File: src/rtl/audio_pkg.sv
// audio_pkg: shared constants and note indices for the note synthesizer audio path
package audio_pkg;
    localparam int N_NOTES  = 12;
    localparam int SAMPLE_W = 8;
    localparam int VOL_W    = 4;
    localparam int CLK_HZ   = 25_000_000;
    localparam int IDX_DO   = 0;
    localparam int IDX_DOS  = 1;
    localparam int IDX_RE   = 2;
    localparam int IDX_RES  = 3;
    localparam int IDX_MI   = 4;
    localparam int IDX_FA   = 5;
    localparam int IDX_FAS  = 6;
    localparam int IDX_SOL  = 7;
    localparam int IDX_SOLS = 8;
    localparam int IDX_LA   = 9;
    localparam int IDX_LAS  = 10;
    localparam int IDX_SI   = 11;
endpackage

File: src/rtl/sigma_delta_dac.sv
// sigma_delta_dac: first-order sigma-delta modulator, carry of the accumulator is the output bit
module sigma_delta_dac
    import audio_pkg::*;
(
    input  logic                clk,
    input  logic                rst,
    input  logic [SAMPLE_W-1:0] din,
    output logic                dout
);
    logic [SAMPLE_W-1:0] acc_q;
    logic                dout_q;
    logic [SAMPLE_W:0]   sum;
    assign sum  = {1'b0, acc_q} + {1'b0, din};
    assign dout = dout_q;
    always_ff @(posedge clk) begin
        if (rst) begin
            acc_q  <= '0;
            dout_q <= 1'b0;
        end else begin
            acc_q  <= sum[SAMPLE_W-1:0];
            dout_q <= sum[SAMPLE_W];
        end
    end
endmodule

File: src/rtl/audio_mixer_dac.sv
// audio_mixer_dac: popcount mixer of note waves, volume scaling with saturation, sigma-delta output.
// Define AUDIO_ENVELOPE_EN to ramp the gain one step per sample tick towards vol.
module audio_mixer_dac
    import audio_pkg::*;
#(
    parameter int N_VOICES   = N_NOTES,
    parameter int SAMPLE_DIV = 256,
    parameter int MIX_SHIFT  = 0
) (
    input  logic                clk,
    input  logic                rst,
    input  logic [N_VOICES-1:0] onda,
    input  logic [VOL_W-1:0]    vol,
    output logic [SAMPLE_W-1:0] sample,
    output logic                sample_valid,
    output logic                clip,
    output logic                audio_out
);
    localparam int DW = $clog2(SAMPLE_DIV);
    localparam int MW = $clog2(N_VOICES + 1);
    localparam int LW = MW + VOL_W + MIX_SHIFT + 1;
    logic [N_VOICES-1:0] meta_q, onda_s_q;
    logic [DW-1:0]       div_q;
    logic [SAMPLE_W-1:0] sample_q, sample_d;
    logic                sample_valid_q, clip_q, tick, sat;
    logic [MW-1:0]       mix;
    logic [VOL_W-1:0]    g;
    logic [LW-1:0]       lvl;
    assign tick = div_q == DW'(SAMPLE_DIV - 1);
`ifdef AUDIO_ENVELOPE_EN
    logic [VOL_W-1:0] g_q;
    assign g = g_q < vol ? g_q + 1'b1 : g_q > vol ? g_q - 1'b1 : g_q;
`else
    assign g = vol;
`endif
    always_comb begin
        mix = '0;
        for (int i = 0; i < N_VOICES; i++) mix = mix + MW'(onda_s_q[i]);
    end
    // Full-width product so saturation sees the true level before truncation.
    assign lvl      = (LW'(mix) * LW'(g)) << MIX_SHIFT;
    assign sat      = lvl > LW'((1 << SAMPLE_W) - 1);
    assign sample_d = sat ? '1 : lvl[SAMPLE_W-1:0];
    always_ff @(posedge clk) begin
        if (rst) begin
            meta_q         <= '0;
            onda_s_q       <= '0;
            div_q          <= '0;
            sample_q       <= '0;
            sample_valid_q <= 1'b0;
            clip_q         <= 1'b0;
`ifdef AUDIO_ENVELOPE_EN
            g_q            <= '0;
`endif
        end else begin
            meta_q         <= onda;
            onda_s_q       <= meta_q;
            div_q          <= tick ? '0 : div_q + 1'b1;
            sample_valid_q <= tick;
            if (tick) begin
                sample_q <= sample_d;
                clip_q   <= sat;
`ifdef AUDIO_ENVELOPE_EN
                g_q      <= g;
`endif
            end
        end
    end
    assign sample       = sample_q;
    assign sample_valid = sample_valid_q;
    assign clip         = clip_q;
    sigma_delta_dac u_dac (
        .clk  (clk),
        .rst  (rst),
        .din  (sample_q),
        .dout (audio_out)
    );
endmodule
File: config.mk
export PLATFORM = asap7
export DESIGN_NAME = audio_mixer_dac
export DESIGN_NICKNAME = d
export VERILOG_FILES = /design/src/rtl/audio_pkg.sv /design/src/rtl/sigma_delta_dac.sv /design/src/rtl/audio_mixer_dac.sv
export SDC_FILE = /design/constraint.sdc
export NUM_CORES = 1
export LEC_CHECK = 0
export BUFFER_PORTS_ARGS = -buffer_cell BUFx4_ASAP7_75t_R
export CORE_MARGIN = 1.5
export CORE_UTILIZATION = 35
export CORNER = TC
export CTS_BUF_LIST = BUFx16f_ASAP7_75t_R
export DETAILED_ROUTE_END_ITERATION = 16
export PLACE_DENSITY = 0.53
export SYNTH_ARGS = -nofsm -noshare
export SYNTH_HDL_FRONTEND = slang
export SYNTH_SLANG_ARGS = --single-unit
File: constraint.sdc
# times in ps, capacitances in fF
create_clock -name clk -period 1030 [get_ports clk]
set_input_delay 51.5 -clock clk [delete_from_list [all_inputs] [get_ports clk]]
set_output_delay 51.5 -clock clk [all_outputs]
set_load 5 [all_outputs]
# --- Yosys cells after proc, flatten, opt, wreduce, memory -nomap -nowiden ---
# Index checks and enable logic that the tools add are counted.
totals:
  ff_bits: 51
  in_bits: 18
op_classes:
  add_sub_neg: 13
  mul: 1
  magnitude_cmp: 1
  eq_ne: 1
  mux: 1
  reduce_logical: 1
ops:
  columns: ["operator", "n"]
  rows:
  - ["$add A4 B1 Y4", 8]
  - ["$add A8 B8 Y9", 1]
  - ["$add A8 B1 Y8 const B", 1]
  - ["$eq A8 B8 Y1 const B", 1]
  - ["$gt A8 B8 Y1 const B", 1]
  - ["$mul A4 B4 Y8", 1]
  - ["$mux W8", 1]
  - ["$add A3 B1 Y4", 1]
  - ["$add A2 B1 Y3", 1]
  - ["$add A1 B1 Y2", 1]
  - ["$reduce_or A2 Y1", 1]

# --- Longest topological paths before layout ---
# Gate-level depths: netlist (run 1).
depth:
  ltp_word: 14
  mapped_depth: 22

# --- By module ---
# A second synthesis (run 1) with hierarchy kept.
unflattened:
  cells_unflattened: 288
  area_unflattened_um2: 38.506
by_module_without_submodules:
  columns: ["mod", "n_inst", "cells_each", "area_per_inst_um2"]
  rows:
  - ["audio_mixer_dac", 1, 206, 28.460]
  - ["sigma_delta_dac", 1, 82, 10.046]

# --- Worst setup path before layout (run 1) ---
# No wires, ideal clock.
synth_timing:
  path_type: "reg-to-reg"
  start: "register onda_s_q[7]"
  end: "register sample_q[6], in the netlist sample[6]"
  setup_ps: 6.5
  arrival_ps: 928.1
  t_required_ps: 1023.5
  setup_slack_ps: 95.3
  path_stages_with_launch: 23
  period_less_slack_ps: 934.7
  cell_sequence: "DFFHQNx1 > FAx1 > INVx1 > FAx1 > INVx1 > FAx1 > FAx1 > NOR2x1 > FAx1 > INVx1 > FAx1 > INVx1 > BUFx2 > AND2x2 > XNOR2x2 > XNOR2x2 > FAx1 > INVx1 > FAx1 > NOR2x1 > OA31x2 > OA31x2 > AO221x2"
synth_between:
  elab_chain_cells: 8
synth_rtl:
  columns: ["item", "line_no", "text"]
  rows:
  - ["from (decl)", "audio_mixer_dac.sv:22", "logic [N_VOICES-1:0] meta_q, onda_s_q;"]
  - ["from (signal assigned)", "audio_mixer_dac.sv:57", "onda_s_q <= meta_q;"]
  - ["$add A4 B1 Y4 (*) (5 in a row)", "audio_mixer_dac.sv:38", "for (int i = 0; i < N_VOICES; i++) mix = mix + MW'(onda_s_q[i]);"]
  - ["$mul A4 B4 Y8 (*)", "audio_mixer_dac.sv:41", "assign lvl = (LW'(mix) * LW'(g)) << MIX_SHIFT;"]
  - ["$gt A8 B8 Y1", "audio_mixer_dac.sv:42", "assign sat = lvl > LW'((1 << SAMPLE_W) - 1);"]
  - ["$mux W8 (*)", "audio_mixer_dac.sv:43", "assign sample_d = sat ? '1 : lvl[SAMPLE_W-1:0];"]
  - ["to (signal assigned)", "audio_mixer_dac.sv:61", "sample_q <= sample_d;"]
  - ["to (decl)", "audio_mixer_dac.sv:24", "logic [SAMPLE_W-1:0] sample_q, sample_d;"]
# Mark *: on every way between the ends. The rest lies on a longest branch, timed or not.
# A chain may end at the register's enable or synchronous reset.

# --- Final worst setup path (run 1) ---
layout_timing:
  start: "register onda_s_q[0]"
  end: "register sample_q[6], in the netlist sample[6]"
layout_between:
  elab_chain_cells: 14
layout_rtl:
  columns: ["item", "line_no"]
  rows:
  - ["$add A1 B1 Y2 (*)", "audio_mixer_dac.sv:38"]
  - ["$add A2 B1 Y3 (*)", "audio_mixer_dac.sv:38"]
  - ["$add A3 B1 Y4 (*)", "audio_mixer_dac.sv:38"]
  - ["$add A4 B1 Y4 (*) (8 in a row)", "audio_mixer_dac.sv:38"]
  - ["$mul A4 B4 Y8 (*)", "audio_mixer_dac.sv:41"]
  - ["$gt A8 B8 Y1", "audio_mixer_dac.sv:42"]
  - ["$mux W8 (*)", "audio_mixer_dac.sv:43"]
# Marks and branches as above.

==> metrics, run 1 <==
Tmin final 959.0 ps; clock power share approximately 37%; Synth Warn # 1; Seq/Total Area, Yosys 38.40%; Internal 0.0001104 W; WL M2 229 µm; synthesized area 37.97 µm²; setup violators final 0; RePlAce Congestion 0.5033; skew final roughly 3.1 ps; switching power 0.00004155 W; M3 WL 262 µm; port bufs 27; # H-tree levels 2; pin count of the biggest net entering global routing 25; startpoint class of the critical path flop; normalized max-slew margin 55.84%; number of buffers created by CTS 5; fin nets 341; Hold WS roughly 37 ps; combinational power share about a quarter; routed wire length 556 µm; average cell area after synthesis 0.1356 µm²; CP max FO 6; Critical Path AT 994 ps; #FFs+latches synth 50; Die Wd about 13 µm; Post-Synthesis Cells 280; clk buf depth 2; Worst Setup Path Type reg -> reg; post-synthesis adder-cell area fraction 10.02%; Avg WL per Cell 1.455 µm; Mapped Nets 316; status complete, no violations; overall global routing resource usage 3.919%; M4 routed WL 47 µm; pwr/cell area 3447 nW/µm²; Routed Antenna Nets 0; post-DP HPWL 449.6 µm; clock latency on the worst-skew pair 42 ps; largest family of logic cells by synthesized area simple AND/OR/NAND/NOR gates; XOR/XNOR share of the synthesized area between 5 and 6%; Final Max Tran Viols 0; Vias 2190; Yosys cell types 36; Fin. Hold Viols 0; highest routed layer M5; num ports 29; First DRT Iteration DRCs 22; clk root buf BUFx16f; Peak VDD IR 1.546 mV; Clk pin slew, worst setup/hold paths 12 ps; Simple-Gate Fraction of Synth Area 23.23%; CP required 1065 ps; Crit. End Element flop; via/cell ratio 5.733; LEAKAGE 39.17 nW; final core occ 41.46%; fmax around 1000 MHz; Starting Density 35.69%; compound-cell area share of the yosys netlist 14.52%; DRC 0; grt total ovfl 0; max_cap viols 0; Die Ht 13.42 µm; share of cells above drive strength 1 34.64%; hold crit path type in -> reg; Fin Setup TNS 0 ps; DIE AREA about 180 µm²; first-pass GRT wire length 933 µm; # diodes 0; 1st-pass router iterations 2; Switching Share approximately 27%; CTS Hold Bufs 0; P&R area growth vs syn 16.17%; Seq pwr share between 30% and 40%; CTS resizes 0; final period utilization 93.10%; RSZ-0062 raised after global routing false; Setup Fix Bufs, Post-CTS 0; vias in the first global route about 2100; # clock sinks 50; worst slew pin tran between 100 and 150 ps; placement row count 38; core area 106.4 µm²; clock tree from TritonCTS done
[kinds of logic after synthesis]
kind of cell	count (synthesis)
fa+ha+maj	19
compound gates	40
simple gates	96
xor+xnor	14
flops	50
buf+inv	60
other cells	1
[state kept, by name (all words and copies together) (netlist names)]
signal,flops
u_dac.dout,1
sample,8
div_q,8
onda_s_q,12
meta_q,12
u_dac.acc_q,8
sample_valid,1
[area by class of cell]
| type | count | area [µm²] |
|---|---|---|
| inverters | 50 | 2.231 |
| clock buffers | 5 | 1.604 |
| fillers | 506 | 62.27 |
| well taps | 76 | 2.216 |
| tie cells | 1 | 0.04374 |
| multi-input cells | 169 | 20.38 |
| repair buffers | 28 | 2.843 |
| flip-flops and latches | 50 | 14.58 |
| clock inverters | 3 | 0.2041 |
[worst paths after layout]
check,from,endpoint,slack [ps],depth (start not counted)
setup / recovery,onda_s_q[0],sample[6],71,21
hold / removal,onda[9],meta_q[9],37,2
setup reg to reg,onda_s_q[0],sample[6],71,21
hold reg to reg,meta_q[6],onda_s_q[6],47,1
[worst max-delay path, cell delays in order, from the launching register on]
cell and delay [ps]:
DFFHQNx1 48, INVx1 16, FAx1 58, FAx1 59, INVx1 19, FAx1 57, FAx1 93, NOR2x1 31
FAx1 28, INVx1 20, FAx1 112, INVx1 34, AND2x2 28, XNOR2x2 34, XNOR2x2 31, FAx1 86
INVx1 26, FAx1 48, NOR2x1 28, OA31x2 35, OA31x2 25, AO221x2 35
[cells in the final DEF (no fill, tap or decap), drive strengths merged, types with 3 or more instances in the layout]
| master | synthesis | layout |
|---|---|---|
| INV | 50 | 53 |
| DFFHQN | 50 | 50 |
| BUF | 10 | 33 |
| AND2 | 27 | 27 |
| NOR2 | 25 | 25 |
| FA | 18 | 18 |
| AND3 | 10 | 10 |
| OR3 | 10 | 10 |
| XNOR2 | 8 | 8 |
| OA21 | 7 | 7 |
| XOR2 | 6 | 6 |
| OA211 | 6 | 6 |
| NAND2 | 5 | 5 |
| OR2 | 5 | 5 |
| AO21 | 5 | 5 |
| AO22 | 4 | 4 |
| AND4 | 4 | 4 |
| AND5 | 4 | 4 |
| AO211 | 3 | 3 |
| OAI21 | 3 | 3 |
| OA31 | 3 | 3 |
[Yosys cell counts (all sizes together)]
cell,count,share of area (%)
AO32,2,0.61
OAI22,1,0.38
BUF,10,1.9
OA31,3,1.7
AND2,27,6.2
NOR2,25,5.8
AOI21,1,0.31
AO22,4,1.4
XOR2,6,2.5
OR3,10,2.3
OA21,7,1.9
NOR3,1,0.42
TIELO,1,0.12
OAI21,3,0.92
OA211,6,1.8
OR2,5,1.2
AND3,10,2.3
INV,50,5.9
OR5,2,0.61
AO211,3,1.8
AO221,1,0.42
AO21,5,1.2
AND4,4,1.1
AND5,4,1.2
OR4,2,0.54
NAND2,5,1.2
XNOR2,8,3.4
NAND3,1,0.42
AOI211,2,0.92
AOI221,2,1.1
MAJ,1,0.35
FA,18,9.7
DFFHQN,50,38
[power by group through the flow]
stage | Clock, W | Sequential, W | Combinational [W]
finish | 0.0000562 | 0.0000603 | 0.0000355
global route | 0.0000592 | 0.0000603 | 0.0000373
CTS | 0.0000573 | 0.0000604 | 0.0000356
detailed placement | 0 | 0.0000618 | 0.0000356
global placement | 0 | 0.0000618 | 0.0000356
floorplan | 0 | 0.0000617 | 0.0000314
[routing by layer]
metal / track usage (%) / up-vias
M3: 7.554 / 75
M1: - / 914
M4: 1.965 / 15
M2: 8.558 / 1186
M7: 0 / -
M5: 1.089 / 0
M6: 0 / 0
[per-stage QoR]
step                      instance area, µm²  total power, W  setup slack [ps]  cells
after floorplan                        37.97      0.00009311             95.34    280
after detailed placement               42.30      0.00009739             65.28    374
final                                  44.10       0.0001520             71.03    382
after CTS                              44.10       0.0001532             62.94    382
after global placement                 42.30      0.00009737             87.15    374
after global routing                   44.10       0.0001567             18.66    382
Power figures use the tool's default switching activity.
==> run 2, diff against run 1 <==
--- a/config.mk
+++ b/config.mk
@@ -12,6 +12,7 @@
 export CTS_BUF_LIST = BUFx16f_ASAP7_75t_R
 export DETAILED_ROUTE_END_ITERATION = 16
 export PLACE_DENSITY = 0.53
+export RECOVER_POWER = 50
 export SYNTH_ARGS = -nofsm -noshare
 export SYNTH_HDL_FRONTEND = slang
 export SYNTH_SLANG_ARGS = --single-unit
==> run 2 against run 1 <==
Compared with the run above: cell area hardly changed; non-clock buffer count stayed put; fmax hardly changed; first-iteration DRC count stayed put; die area stayed put; sequential power hardly changed; combinational power hardly changed; clock power hardly changed; critical path type unchanged.
==> metrics, run 2 (synthesized netlist as in run 1, its figures left out) <==
core area 106.4 µm² (unchanged); vias in the first global route 2110 (unchanged); port bufs 27 (unchanged); Tmin final 959.1 ps (+0.08500 ps); RSZ-0062 raised after global routing false; Avg WL per Cell 1.455 µm (unchanged); Die Wd 13.42 µm (unchanged); placement row count 38 (unchanged); share of cells above drive strength 1 34.64% (unchanged); First DRT Iteration DRCs 22 (unchanged); CP max FO 6 (unchanged); WL M2 230 µm (+0.44%); Final Max Tran Viols 0 (unchanged); startpoint class of the critical path flop; Die Ht 13.42 µm (unchanged); P&R area growth vs syn 16.09% (about the same); largest registers meta_q: 12 flops, onda_s_q: 12 flops; commonest non-fill, non-tap cell in the layout DFFHQNx1; Power, Total 0.0001520 W (about the same); num ports 29 (unchanged); # clock sinks 50 (unchanged); Hold WS 37.35 ps (+0.1417 ps); overall global routing resource usage 3.919% (unchanged); clock latency on the worst-skew pair 42 ps (about the same); routed wire length 556 µm (unchanged); M3 WL 262 µm (unchanged); Clk pin slew, worst setup/hold paths 12 ps (about the same); CTS resizes 0 (unchanged); LEAKAGE 39.12 nW (-0.13%); M4 routed WL 47 µm (unchanged); first-pass GRT wire length 933 µm (unchanged); DRC 0 (unchanged); # diodes 0 (unchanged); CTS Hold Bufs 0 (unchanged); max_cap viols 0 (unchanged); hold crit path type in -> reg; setup violators final 0 (unchanged); clock power share 37.0% (about the same); number of buffers created by CTS 5 (unchanged); RePlAce Congestion 0.5033 (unchanged); switching power 0.00004155 W (about the same); clk root buf BUFx16f; Crit. End Element flop; finished layout cell area 44.08 µm² (about the same); most frequent cells in the layout DFFHQNx1 (50), INVx1 (49), AND2x2 (27); via/cell ratio 5.730 (about the same); worst slew pin tran 141.3 ps (unchanged); Fin Setup TNS 0 ps (unchanged); pin count of the biggest net entering global routing 25 (unchanged); post-DP HPWL 449.6 µm (unchanged); DIE AREA 180.0 µm² (unchanged); fmax 1043 MHz (about the same); normalized max-slew margin 55.84% (unchanged); skew final 3.136 ps (unchanged); clk buf depth 2 (unchanged); Starting Density 35.69% (unchanged); 1st-pass router iterations 2 (unchanged); Seq pwr share 39.7% (about the same); Routed Antenna Nets 0 (unchanged); DP Area 42.30 µm² (unchanged); final period utilization 93.11% (about the same); clock tree from TritonCTS done; Internal 0.0001104 W (about the same); CP required 1065 ps (about the same); Peak VDD IR 1.546 mV (about the same); Vias 2189 (-0.046%); fin nets 341 (unchanged); status complete, no violations; combinational power share 23.3% (about the same); Critical Path AT 994 ps (about the same); pwr/cell area 3448 nW/µm² (about the same); FILL cells 507 (+0.20%); # H-tree levels 2 (unchanged); Fin. Hold Viols 0 (unchanged); Setup Fix Bufs, Post-CTS 0 (unchanged); Worst Setup Path Type reg -> reg; grt total ovfl 0 (unchanged); Switching Share 27.33% (about the same)
-- run 2: cell count changes in the layout (fill, tap and decap cells not counted) --
cell	change
BUFx4	-1
BUFx2	+1
-- run 2: worst max-delay path, cell delays in order, from the launching register on --
cell      delay, ps
DFFHQNx1         48
INVx1            16
FAx1             58
FAx1             59
INVx1            19
FAx1             57
FAx1             93
NOR2x1           31
FAx1             28
INVx1            20
FAx1            112
INVx1            34
AND2x2           28
XNOR2x2          34
XNOR2x2          31
FAx1             86
INVx1            26
FAx1             48
NOR2x1           28
OA31x2           35
OA31x2           25
AO221x2          35
-- run 2: final timing paths --
kind | start | end | slack (ps) | depth (start not counted)
setup / recovery | onda_s_q[0] | sample[6] | 71 | 21
hold reg to reg | meta_q[6] | onda_s_q[6] | 47 | 1
hold / removal | onda[9] | meta_q[9] | 37 | 2
setup reg to reg | onda_s_q[0] | sample[6] | 71 | 21
-- run 2: power groups by stage --
stage | Clock [W] | Sequential (W) | Combinational (W)
final | 0.0000562 | 0.0000603 | 0.0000355
after global routing | 0.0000592 | 0.0000603 | 0.0000373
after CTS | 0.0000573 | 0.0000604 | 0.0000356
after detailed placement | 0 | 0.0000618 | 0.0000356
after global placement | 0 | 0.0000618 | 0.0000356
after floorplan | 0 | 0.0000617 | 0.0000314
-- run 2: per-layer routing --
layer / part of all wire (%) / global-route usage (%)
M3: 47 / 7.554
M5: 2.7 / 1.089
M6: 0 / 0
M4: 8.5 / 1.965
M2: 41 / 8.558
M7: 0 / 0
-- run 2: layout make-up --
type / count / area (µm²) / share of cell area [%]
inverters: 50 / 2.231 / 5.061
flip-flops and latches: 50 / 14.58 / 33.08
clock inverters: 3 / 0.2041 / 0.4631
repair buffers: 28 / 2.814 / 6.384
well taps: 76 / 2.216 / 5.028
clock buffers: 5 / 1.604 / 3.639
tie cells: 1 / 0.04374 / 0.09924
multi-input cells: 169 / 20.38 / 46.25
-- run 2: through the flow --
| stage | setup slack, ps | instances | util (%) |
|---|---|---|---|
| 2_1_floorplan | 95.34 | 280 | - |
| 3_3_place_gp | 87.15 | 374 | 39.76 |
| 3_5_place_dp | 65.28 | 374 | 39.76 |
| 4_1_cts | 62.94 | 382 | 41.46 |
| 5_1_grt | 18.58 | 382 | 41.43 |
| 6_report | 70.94 | 382 | 41.43 |
==> run 3, diff against run 2 <==
--- a/config.mk
+++ b/config.mk
@@ -5,6 +5,7 @@
 export SDC_FILE = /design/constraint.sdc
 export NUM_CORES = 1
 export LEC_CHECK = 0
+export ABC_CLOCK_PERIOD_IN_PS = 1030
 export BUFFER_PORTS_ARGS = -buffer_cell BUFx4_ASAP7_75t_R
 export CORE_MARGIN = 1.5
 export CORE_UTILIZATION = 35
@@ -12,7 +13,7 @@
 export CTS_BUF_LIST = BUFx16f_ASAP7_75t_R
 export DETAILED_ROUTE_END_ITERATION = 16
 export PLACE_DENSITY = 0.53
-export RECOVER_POWER = 50
+export RECOVER_POWER = 100
 export SYNTH_ARGS = -nofsm -noshare
 export SYNTH_HDL_FRONTEND = slang
 export SYNTH_SLANG_ARGS = --single-unit
==> run 3 against run 2 <==
Compared with the run above: critical path depth unchanged; die area unchanged; sequential cell count stayed put; via count increased by 0.73%; clock power about the same; clock skew up 0.066 ps; hold slack unchanged; worst setup slack gained 1.3 ps; utilization barely moved; largest power group unchanged.
==> metrics, run 3 (synthesized netlist as in run 1, its figures left out) <==
post-DP HPWL 449.6 µm (unchanged); Internal 0.0001103 W (about the same); normalized max-slew margin 55.89% (about the same); final setup margin 72.21 ps (+1.265 ps); most frequent cells in the layout DFFHQNx1 (50), INVx1 (49), AND2x2 (27); CTS resizes 0 (unchanged); Tmin final 957.8 ps (-1.265 ps); routed wire length 557 µm (+0.18%); startpoint class of the critical path flop; CP required 1065 ps (about the same); Setup Fix Bufs, Post-CTS 0 (unchanged); clock power share 37.0% (about the same); 1st-pass router iterations 2 (unchanged); via/cell ratio 5.772 (+0.73%); reg2reg path depth 21 (unchanged); max_cap viols 0 (unchanged); num ports 29 (unchanged); Avg WL per Cell 1.458 µm (+0.18%); # clock sinks 50 (unchanged); # H-tree levels 2 (unchanged); switching power 0.00004161 W (+0.16%); Die Wd 13.42 µm (unchanged); Routed Antenna Nets 0 (unchanged); Crit. End Element flop; # diodes 0 (unchanged); first-pass GRT wire length 933 µm (unchanged); pin count of the biggest net entering global routing 25 (unchanged); setup violators final 0 (unchanged); final period utilization 92.99% (-0.12 points); crit-path most repeated cell FAx1; hold depth 2 (unchanged); combinational power share 23.3% (about the same); FF/Latch Area 14.58 µm² (unchanged); worst slew pin tran 141.2 ps (-0.1600 ps); Worst Setup Path Type reg -> reg; placement row count 38 (unchanged); DRC 0 (unchanged); number of buffers created by CTS 5 (unchanged); Hold WS 37.35 ps (unchanged); CP Cell Sequence INVx1, FAx1, FAx1, INVx1, FAx1, FAx1, NOR2x1, FAx1, INVx1, FAx1, INVx1, AND2x2, XNOR2x2, XNOR2x2, FAx1, INVx1, FAx1, NOR2x1, OA31x2, OA31x2, AO221x2; grt total ovfl 0 (unchanged); Switching Share 27.38% (+0.044 points); Clk pin slew, worst setup/hold paths 12 ps (about the same); pre-CTS WS 65.28 ps (unchanged); share of cells above drive strength 1 34.31% (-0.33 points); pwr/cell area 3451 nW/µm² (about the same); Critical Path AT 993 ps (about the same); CP max FO 6 (unchanged); Final Max Tran Viols 0 (unchanged); Slowest-stage cell, CP FAx1; Worst path depth 21 (unchanged); Worst Path Buf+Inv 5 (unchanged); Vias 2205 (+0.73%); core area 106.4 µm² (unchanged); skew final 3.202 ps (+0.06641 ps); Peak VDD IR 1.552 mV (+0.40%); Starting Density 35.69% (unchanged); P&R area growth vs syn 16.01% (about the same); clock latency on the worst-skew pair 42 ps (about the same); Die Ht 13.42 µm (unchanged); fin nets 341 (unchanged); clk root buf BUFx16f; clock tree from TritonCTS done; hold crit path type in -> reg; First DRT Iteration DRCs 23 (+4.5%); family with the most delay on the worst path adder cells; multi-input logic area 20.37 µm² (about the same); commonest non-fill, non-tap cell in the layout DFFHQNx1; status complete, no violations; Critical Path Max Stage Delay 112 ps (about the same); clk buf depth 2 (unchanged); Seq pwr share 39.7% (about the same); DIE AREA 180.0 µm² (unchanged); RePlAce Congestion 0.5033 (unchanged); port bufs 27 (unchanged); largest registers meta_q: 12 flops, onda_s_q: 12 flops; vias in the first global route 2110 (unchanged); RSZ-0062 raised after global routing false; Fin Setup TNS 0 ps (unchanged); fmax 1044 MHz (+0.13%); CTS Hold Bufs 0 (unchanged); FILL cells 508 (+0.20%); LEAKAGE 39.01 nW (-0.28%); overall global routing resource usage 3.919% (unchanged); Fin. Hold Viols 0 (unchanged)
==> run 3: cell count changes in the layout (fill, tap and decap cells not counted) <==
cell	previous run	this run
OR3x1	9	10
BUFx2	1	2
BUFx3	1	0
OR3x2	1	0
==> run 3: layer usage <==
layer	wire length (µm)	share of wire (%)	GRT usage [%]	up-vias
M2	230	41	8.558	1202
M6	0	0	0	0
M5	15	2.7	1.089	0
M7	0	0	0	-
M4	46	8.3	1.965	15
M3	264	47	7.554	74
M1	-	-	-	914
==> run 3: cell type report <==
| class | instances | area share [%] |
|---|---|---|
| Multi-Input combinational cell | 169 | 46.24 |
| Sequential cell | 50 | 33.10 |
| Timing Repair Buffer | 28 | 6.356 |
| Inverter | 50 | 5.065 |
| Tap cell | 76 | 5.031 |
| Clock buffer | 5 | 3.641 |
| Clock inverter | 3 | 0.4634 |
| Tie cell | 1 | 0.09930 |
==> run 3: path summary, 6_finish.rpt <==
check / startpoint / to / slack, ps
max: onda_s_q[0] / sample[6] / 72
max reg2reg: onda_s_q[0] / sample[6] / 72
min reg2reg: meta_q[6] / onda_s_q[6] / 47
min: onda[9] / meta_q[9] / 37
==> run 3: power by group through the flow <==
stage / logic [W] / clock network [W] / registers, W
after floorplan: 0.0000314 / 0 / 0.0000617
after global placement: 0.0000356 / 0 / 0.0000618
after detailed placement: 0.0000356 / 0 / 0.0000618
after CTS: 0.0000356 / 0.0000573 / 0.0000604
after global routing: 0.0000372 / 0.0000592 / 0.0000603
final: 0.0000355 / 0.0000562 / 0.0000603
==> run 3: metrics by stage <==
step           util [%]   power [W]  instances  instance area, µm²
2_1_floorplan         -  0.00009311        280               37.97
3_3_place_gp      39.76  0.00009737        374               42.30
3_5_place_dp      39.76  0.00009739        374               42.30
4_1_cts           41.46   0.0001532        382               44.10
5_1_grt           41.41   0.0001566        382               44.05
6_report          41.41   0.0001520        382               44.05
==> run 3: worst reg2reg max path: cells and delay by family, from the launching register on <==
| family | cells | stage delay (ps) |
|---|---|---|
| AND/OR/NAND/NOR | 3 | 88 |
| XOR/XNOR | 2 | 66 |
| flip-flops | 1 | 48 |
| adder cells (fa/ha/maj) | 8 | 541 |
| AO/OA/AOI/OAI | 3 | 95 |
| buffers and inverters | 5 | 115 |
